### config.mk
export PLATFORM = ihp-sg13g2
export DESIGN_NAME = alu_pipe
export DESIGN_NICKNAME = d
export VERILOG_FILES = /design/src/rtl/alu_pipe.sv
export SDC_FILE = /design/constraint.sdc
export NUM_CORES = 1
export LEC_CHECK = 0
export BUFFER_PORTS_ARGS = -buffer_cell sg13g2_buf_2
export CELL_PAD_IN_SITES_DETAIL_PLACEMENT = 0
export CELL_PAD_IN_SITES_GLOBAL_PLACEMENT = 1
export CORE_ASPECT_RATIO = 1.25
export CORE_MARGIN = 20
export CORE_UTILIZATION = 48
export DETAILED_ROUTE_END_ITERATION = 7
export PLACE_DENSITY_LB_ADDON = 0.08
export SLEW_MARGIN = 20
export SYNTH_ARGS = -nofsm -noshare
export SYNTH_HDL_FRONTEND = slang
export SYNTH_SLANG_ARGS = --single-unit
### constraint.sdc
create_clock -name clk -period 2.8 [get_ports clk]
set_input_delay 0.14 -clock clk [delete_from_list [all_inputs] [get_ports clk]]
set_output_delay 0.14 -clock clk [all_outputs]
set_load 0.05 [all_outputs]
### src/rtl/alu_pipe.sv
`default_nettype none
// ============================================================================
// Module      : alu_pipe
// Description : Single-cycle ALU with valid/ready handshake and a serial
//               shift-add multiplier that takes WIDTH cycles per product.
// Revision    : 1.0 - initial release
// ============================================================================
module alu_pipe #(
  parameter int WIDTH = 8
) (
  input  logic             clk,
  input  logic             reset,
  input  logic [WIDTH-1:0] data1,
  input  logic [WIDTH-1:0] data2,
  input  logic [2:0]       select,
  input  logic             in_valid,
  output logic             in_ready,
  output logic [WIDTH-1:0] result,
  output logic             zero,
  output logic             carry,
  output logic             out_valid,
  input  logic             out_ready,
  output logic             busy
);

  localparam int CW = $clog2(WIDTH);
  localparam logic [CW-1:0] c_cnt_last = CW'(WIDTH - 1);

  localparam logic [2:0] c_op_fwd = 3'b000;
  localparam logic [2:0] c_op_add = 3'b001;
  localparam logic [2:0] c_op_and = 3'b010;
  localparam logic [2:0] c_op_or  = 3'b011;
  localparam logic [2:0] c_op_sub = 3'b100;
  localparam logic [2:0] c_op_xor = 3'b101;
  localparam logic [2:0] c_op_mul = 3'b110;
  localparam logic [2:0] c_op_sll = 3'b111;

  typedef enum logic [0:0] {
    S_IDLE = 1'b0,
    S_MUL  = 1'b1
  } state_t;

  state_t             state_q, state_d;
  logic [WIDTH-1:0]   result_q, result_d;
  logic               zero_q, zero_d;
  logic               carry_q, carry_d;
  logic               out_valid_q, out_valid_d;
  logic [2*WIDTH-1:0] acc_q, acc_d;
  logic [2*WIDTH-1:0] mcand_q, mcand_d;
  logic [WIDTH-1:0]   mplier_q, mplier_d;
  logic [CW-1:0]      cnt_q, cnt_d;

  logic [WIDTH:0]     w_sum;
  logic [WIDTH:0]     w_diff;
  logic               w_sll_oor;
  logic [WIDTH-1:0]   w_alu_res;
  logic               w_alu_carry;
  logic [2*WIDTH-1:0] w_acc_step;
  logic               w_accept;

  assign in_ready  = (state_q == S_IDLE) && (!out_valid_q || out_ready);
  assign busy      = (state_q == S_MUL);
  assign w_accept  = in_valid && in_ready;
  assign result    = result_q;
  assign zero      = zero_q;
  assign carry     = carry_q;
  assign out_valid = out_valid_q;

  assign w_sum      = {1'b0, data1} + {1'b0, data2};
  assign w_diff     = {1'b0, data1} - {1'b0, data2};
  // Any bit of B at or above log2(WIDTH) means the shift is >= WIDTH
  assign w_sll_oor  = |(data2 >> CW);
  assign w_acc_step = mplier_q[0] ? (acc_q + mcand_q) : acc_q;

  always_comb begin
    w_alu_res   = '0;
    w_alu_carry = 1'b0;
    case (select)
      c_op_fwd: w_alu_res = data2;
      c_op_add: begin
        w_alu_res   = w_sum[WIDTH-1:0];
        w_alu_carry = w_sum[WIDTH];
      end
      c_op_and: w_alu_res = data1 & data2;
      c_op_or:  w_alu_res = data1 | data2;
      c_op_sub: begin
        w_alu_res   = w_diff[WIDTH-1:0];
        w_alu_carry = w_diff[WIDTH];
      end
      c_op_xor: w_alu_res = data1 ^ data2;
      c_op_sll: w_alu_res = w_sll_oor ? '0 : (data1 << data2[CW-1:0]);
      default:  w_alu_res = '0;
    endcase
  end

  always_comb begin
    state_d     = state_q;
    result_d    = result_q;
    zero_d      = zero_q;
    carry_d     = carry_q;
    out_valid_d = out_valid_q;
    acc_d       = acc_q;
    mcand_d     = mcand_q;
    mplier_d    = mplier_q;
    cnt_d       = cnt_q;

    if (out_ready) begin
      out_valid_d = 1'b0;
    end

    case (state_q)
      S_IDLE: begin
        if (w_accept) begin
          if (select == c_op_mul) begin
            acc_d    = '0;
            mcand_d  = {{WIDTH{1'b0}}, data1};
            mplier_d = data2;
            cnt_d    = '0;
            state_d  = S_MUL;
          end else begin
            result_d    = w_alu_res;
            carry_d     = w_alu_carry;
            out_valid_d = 1'b1;
          end
        end
      end
      S_MUL: begin
        acc_d    = w_acc_step;
        mcand_d  = mcand_q << 1;
        mplier_d = mplier_q >> 1;
        cnt_d    = cnt_q + 1'b1;
        if (cnt_q == c_cnt_last) begin
          result_d    = w_acc_step[WIDTH-1:0];
          carry_d     = |w_acc_step[2*WIDTH-1:WIDTH];
          out_valid_d = 1'b1;
          cnt_d       = '0;
          state_d     = S_IDLE;
        end
      end
      default: state_d = S_IDLE;
    endcase

    // Flag tracks whatever value lands in the result register
    zero_d = (result_d == '0);
    if (result_d == result_q && out_valid_d == out_valid_q && state_d == state_q
        && !(w_accept && select != c_op_mul)) begin
      zero_d = zero_q;
    end
  end

  always_ff @(posedge clk) begin
    if (reset) begin
      state_q     <= S_IDLE;
      result_q    <= '0;
      zero_q      <= 1'b0;
      carry_q     <= 1'b0;
      out_valid_q <= 1'b0;
      acc_q       <= '0;
      mcand_q     <= '0;
      mplier_q    <= '0;
      cnt_q       <= '0;
    end else begin
      state_q     <= state_d;
      result_q    <= result_d;
      zero_q      <= zero_d;
      carry_q     <= carry_d;
      out_valid_q <= out_valid_d;
      acc_q       <= acc_d;
      mcand_q     <= mcand_d;
      mplier_q    <= mplier_d;
      cnt_q       <= cnt_d;
    end
  end

endmodule
`default_nettype wire

==> results_dict.tcl, run 1 <==
set metrics [dict create \
    outcome "completed" \
    cp_max_fo 5 \
    relSlewSlack 0.780 \
    die_y_um 189 \
    cts_hold_buf 0 \
    worst-r2r-setup-slack_ns 0.33 \
    drc 0 \
    grt_max_degree 9 \
    syn2layout_area_growth_pct 8.46 \
    wl_per_cell_um 26.1 \
    initial_utilization 0.501 \
    period_share 0.882 \
    synth_cell_type_count 37 \
    synth.avg_cell_area_um2 12.6 \
    crit_path_end_kind "register" \
    routabilityCongestion 0.519 \
    cts_buffer_depth 2 \
    clock.fmax_mhz 405 \
    crit_path_start_kind "register" \
    p_leak_nw 512 \
    drv_fanout 0 \
    path_clk_slew_ns 0.03 \
    hp-class "in -> reg" \
    dpl-instance-area_um2 9060 \
    tritoncts.num_buffers 9 \
    synth_area_um2 8560 \
    cts-resized-gates 0 \
    synth_warnings 1 \
    core-area_um2 17100 \
    ioPinCount 36 \
    grt_use_total 0.0883 \
    vias 4963 \
    routed_wl_um 19800 \
    setup_viol 0 \
    die_area_um2 30200 \
    layout.nets 784 \
    cts_max_level 3 \
    die_w_um 159 \
    post-route-cell-area_um2 9280 \
    overflow 0 \
    worst_pin_slew_ns 0.553 \
    worstSetupPathType "reg -> reg" \
    grt_setup_unrepaired "no" \
    diodes 0 \
    final_layout_size_suffix_gt1_frac 0.0684 \
    port-buffer-count 35 \
    grt_pass1_wl_um 30900 \
    finalHoldViolations 0 \
    clock_skew_ns 0.00242 \
    worstPathArrival_ns 2.52 \
    maxCapViolations 0 \
    routed_via_density 6.53 \
    n_tap_cell 0 \
    cts_sinks 55 \
    antenna_found_initial 0 \
    fin_tns_setup_ns 0 \
    max-vdd-ir-drop_v 0.00446 \
    hpwl_um 16000 \
    rows 38 \
    root_buffer "buf_8" \
    cp.required_ns 2.85 \
    clk_latency_ns 0.18 \
    cts_tree "built" \
    drt_iter0_markers 339 \
    ys_seq_elements 55 \
    power.density_nw_per_um2 196 \
    slew_viol_final 0 \
    cts_setup_buffers 0 \
    ant_nets 0 \
    drt-pass1-iter-count 5 \
    grt_pass1_vias 4627 \
    seq_area_frac_synth 0.315 \
    syn_inst 677 \
    period_minus_slack_ns 2.47 \
    synth_ff_type "dfrbpq_1" \
]
path summary, 6_finish.rpt:
path | endpoint | startpoint | cells after the start
hold reg to reg | mplier_q[1] | mplier_q[1] | 2
hold / removal | mplier_q[6] | data2[6] | 3
setup reg to reg | carry | acc_q[2] | 13
setup / recovery | carry | acc_q[2] | 13
power breakdown:
group | switching, mW | internal (mW) | total, mW
Combinational | 0.188 | 0.0936 | 0.281
Clock | 0.190 | 0.238 | 0.429
Sequential | 0.0124 | 1.10 | 1.11
Total | 0.391 | 1.43 | 1.82
per-stage QoR:
stage	cells	hold slack, ns	worst slack, ns	utilization	power [mW]
3_5_place_dp	750	0.283	0.386	0.530	1.40
6_report	760	0.192	0.331	0.543	1.82
5_1_grt	760	0.181	0.111	0.543	1.89
4_1_cts	760	0.172	0.386	0.543	1.83
3_3_place_gp	750	0.281	0.460	0.530	1.40
2_1_floorplan	731	0.267	0.802	-	1.32
placed cells by master (no fill, tap or decap), types with 26 or more instances in the layout:
master,instances
nand2_1,71
buf_1,40
tiehi,55
buf_2,35
dfrbpq_1,55
nor2_1,75
o21ai_1,65
a21oi_1,74
a22oi_1,26
xnor2_1,26
inv_1,47
cells in the mapped netlist, types with 2 or more instances:
cell type	count	area [um^2]
nor2_1	75	544
a21oi_1	74	671
nand2_1	71	515
o21ai_1	65	590
dfrbpq_1	55	2690
inv_1	46	250
buf_1	45	327
a22oi_1	26	282
xnor2_1	26	377
a221oi_1	24	348
nand3_1	23	209
nor3_1	23	209
a21o_1	13	165
and2_1	13	118
mux2_1	11	200
nand2b_1	11	99.8
nor2b_1	11	99.8
xor2_1	11	160
nand4_1	8	87.1
and3_1	7	88.9
buf_4	6	87.1
nand3b_1	6	76.2
nor4_1	4	43.5
or2_1	4	36.3
or3_1	3	38.1
buf_2	2	18.1
buf_8	2	47.2
nand2_2	2	21.8
nor2_2	2	21.8
final cells by class:
cell class | count | area [um^2]
Multi-Input combinational cell | 518 | 5110
Clock inverter | 1 | 5.44
Sequential cell | 55 | 2690
Clock buffer | 9 | 212
Timing Repair Buffer | 75 | 608
Fill cell | 1050 | 7820
Tie cell | 55 | 399
Inverter | 47 | 258
worst max-delay path: stages (launching register included):
cell	delay, ns
dfrbpq_1	0.22
nor2_1	0.18
nor2_1	0.07
a221oi_1	0.33
o21ai_1	0.16
nand3_1	0.11
nand3b_1	0.21
a221oi_1	0.35
o21ai_1	0.15
and3_1	0.11
o21ai_1	0.10
xnor2_1	0.10
a221oi_1	0.18
a21oi_1	0.09
metal layers:
metal   global-route usage  vias up  wire length, um  share of wire
Metal1                   -     2492                -              -
Metal2               0.253     2272            11100           0.56
Metal3               0.116      199             7440           0.38
Metal4             0.00211        0             1290          0.065
Metal5                   0        -                0              0
kinds of logic (layout without fill, tap and decap cells):
kind of cell	count (synthesis)	in the layout	share of synthesized area
simple gates	266	266	0.264
compound gates	203	203	0.242
buf+inv	103	132	0.0878
flops	55	55	0.315
xor+xnor	37	37	0.0628
mux	12	12	0.0278
other cells	1	55	0.000848
state kept, by name, summed over array words and instances, names as in the netlist:
signal and flops:
zero 1, mcand_q 16, result 8, out_valid 1, busy 1, cnt_q 3
carry 1, acc_q 16, mplier_q 8
Note: power is estimated with default switching activity, not from simulation.
==> inputs of run 2 (changes only) <==
--- a/config.mk
+++ b/config.mk
@@ -5,12 +5,13 @@
 export SDC_FILE = /design/constraint.sdc
 export NUM_CORES = 1
 export LEC_CHECK = 0
+export ABC_AREA = 1
 export BUFFER_PORTS_ARGS = -buffer_cell sg13g2_buf_2
 export CELL_PAD_IN_SITES_DETAIL_PLACEMENT = 0
 export CELL_PAD_IN_SITES_GLOBAL_PLACEMENT = 1
 export CORE_ASPECT_RATIO = 1.25
 export CORE_MARGIN = 20
-export CORE_UTILIZATION = 48
+export CORE_UTILIZATION = 47
 export DETAILED_ROUTE_END_ITERATION = 7
 export PLACE_DENSITY_LB_ADDON = 0.08
 export SLEW_MARGIN = 20
==> results_dict.tcl, run 2 <==
set metrics [dict create \
    swShare 0.211 \
    clk_latency_ns 0.18 \
    max-vdd-ir-drop_v 0.00218 \
    p_leak_nw 485 \
    slew_viol_final 0 \
    crit_top_cell "nand2_2" \
    cts_tree "built" \
    power_frac_clock 0.237 \
    ant_nets 0 \
    grt_pass1_wl_um 27700 \
    grt_use_total 0.0854 \
    synth.most_common_cell "nand2_1" \
    die_area_um2 28500 \
    post-route-cell-area_um2 8600 \
    cts_hold_buf 0 \
    cts_setup_buffers 0 \
    drc 0 \
    crit_path_end_kind "register" \
    cp.required_ns 2.85 \
    fin_tns_setup_ns 0 \
    wl_per_cell_um 23.4 \
    cts_buffer_depth 2 \
    diodes 0 \
    drt-pass1-iter-count 4 \
    internal-power_mw 1.42 \
    pre_cts_ws_ns 0.841 \
    vias 4483 \
    cp_cell_sequence "nand2_2 -> o21ai_1 -> nand2_2 -> nand2_1 -> nand2_2 -> nand3_1 -> nand3_1 -> nand2_1 -> nand3_1 -> nand2_1 -> nand3_1 -> nand2_2 -> nand2_2 -> nand2_2 -> nand2_1 -> nand2_1 -> nand3_1 -> nand2_1 -> nor3_1 -> nor2b_1 -> nand2_2 -> a21oi_1" \
    yosysTopAreaCell "dfrbpq_1" \
    synth_common_cells "nand2_1, inv_1, nor2_1, a21oi_1, o21ai_1" \
    n_tap_cell 0 \
    worstSetupPathType "reg -> reg" \
    grt_setup_unrepaired "no" \
    cp_max_fo 5 \
    worst_pin_slew_ns 0.534 \
    routabilityCongestion 0.532 \
    total_power_mw 1.80 \
    synth_top_area_frac 0.346 \
    crit_path_start_kind "register" \
    seqPwrFrac 0.619 \
    power.density_nw_per_um2 209 \
    final_cell_mix "nand2_1, inv_1, nor2_1" \
    synth_warnings 1 \
    whs_ns 0.150 \
    crit_slowest_cell "dfrbpq_1" \
    hpwl_um 14200 \
    seq_area_frac_synth 0.346 \
    root_buffer "buf_8" \
    final_layout_size_suffix_gt1_frac 0.106 \
    grt_pass1_vias 4321 \
    period_minus_slack_ns 1.92 \
    clock.fmax_mhz 521 \
    die_w_um 155 \
    maxCapViolations 0 \
    stdcell_count 738 \
    syn2layout_area_growth_pct 10.4 \
    syn_inst 637 \
    drv_fanout 0 \
    routed_wl_um 17300 \
    synth_area_leaders "dfrbpq_1, nand2_1, a21oi_1" \
    cts-resized-gates 0 \
    finalHoldViolations 0 \
    relSlewSlack 0.787 \
    tritoncts.num_buffers 9 \
    cp_top_family "simple AND/OR/NAND/NOR gates" \
    hp-class "in -> reg" \
    final_util 0.536 \
    dp.cells 728 \
    cts_max_level 3 \
    ys_seq_elements 55 \
    initial_utilization 0.485 \
    routed_via_density 6.07 \
    layout.nets 762 \
    ioPinCount 36 \
    synth_area_um2 7790 \
    crit_buf_inv 0 \
    synth.avg_cell_area_um2 12.2 \
    path_clk_slew_ns 0.03 \
    port-buffer-count 35 \
    slowest_delay_ns 0.23 \
    core-area_um2 16000 \
    cts_sinks 55 \
    final_common_cell "nand2_1" \
    setup_slack_ns 0.880 \
    period_share 0.686 \
    outcome "completed" \
    synth_cell_type_count 34 \
    antenna_found_initial 0 \
    grt_max_degree 9 \
    p_comb_frac 0.144 \
    die_y_um 184 \
    clock_skew_ns 0.00345 \
    synth_ff_type "dfrbpq_1" \
    rows 37 \
    top_regs "acc_q (16), mcand_q (16)" \
    worstPathArrival_ns 1.97 \
    switchingPower_mw 0.380 \
    setup_viol 0 \
    dpl-instance-area_um2 8380 \
    overflow 0 \
    drt_iter0_markers 259 \
]
[run 2: cell types whose count changed in the layout (fill, tap and decap cells not counted), moves of 12 or more]
cell	previous run	this run
a21oi_1	74	61
nand2_1	71	110
inv_1	47	82
xnor2_1	26	7
buf_1	40	28
nand2_2	2	22
[run 2: path summary, 6_finish.rpt]
kind	end	startpoint	slack [ns]	cells past startpoint
min reg2reg	acc_q[15]	acc_q[15]	0.30	2
max	acc_q[15]	mcand_q[0]	0.88	22
max reg2reg	acc_q[15]	mcand_q[0]	0.88	22
min	acc_q[6]	reset	0.15	2
[run 2: cells by family after synthesis]
kind of cell / Yosys count / synth area share
mux: 1 / 0.00256
flops: 55 / 0.346
other cells: 1 / 0.000932
xor+xnor: 14 / 0.0261
simple gates: 287 / 0.304
compound gates: 168 / 0.218
buf+inv: 111 / 0.103
[run 2: power groups by stage]
| stage | registers [mW] | clock network (mW) | logic, mW |
|---|---|---|---|
| 6_report | 1.11 | 0.426 | 0.260 |
| 5_1_grt | 1.11 | 0.466 | 0.291 |
| 4_1_cts | 1.11 | 0.441 | 0.258 |
| 3_5_place_dp | 1.12 | 0 | 0.257 |
| 3_3_place_gp | 1.12 | 0 | 0.255 |
| 2_1_floorplan | 1.14 | 0 | 0.170 |
[run 2: area by class of cell]
| cell class | instances | area (um^2) |
|---|---|---|
| repair buffers | 63 | 521 |
| clock inverters | 1 | 5.44 |
| fillers | 995 | 7450 |
| tie cells | 55 | 399 |
| clock buffers | 9 | 212 |
| multi-input cells | 470 | 4290 |
| flip-flops and latches | 55 | 2690 |
| inverters | 85 | 481 |
[run 2: layer usage]
layer   global-route usage  wire length, um
Metal5                   0                0
Metal3               0.115             6570
Metal4             0.00599             1110
Metal2               0.236             9600
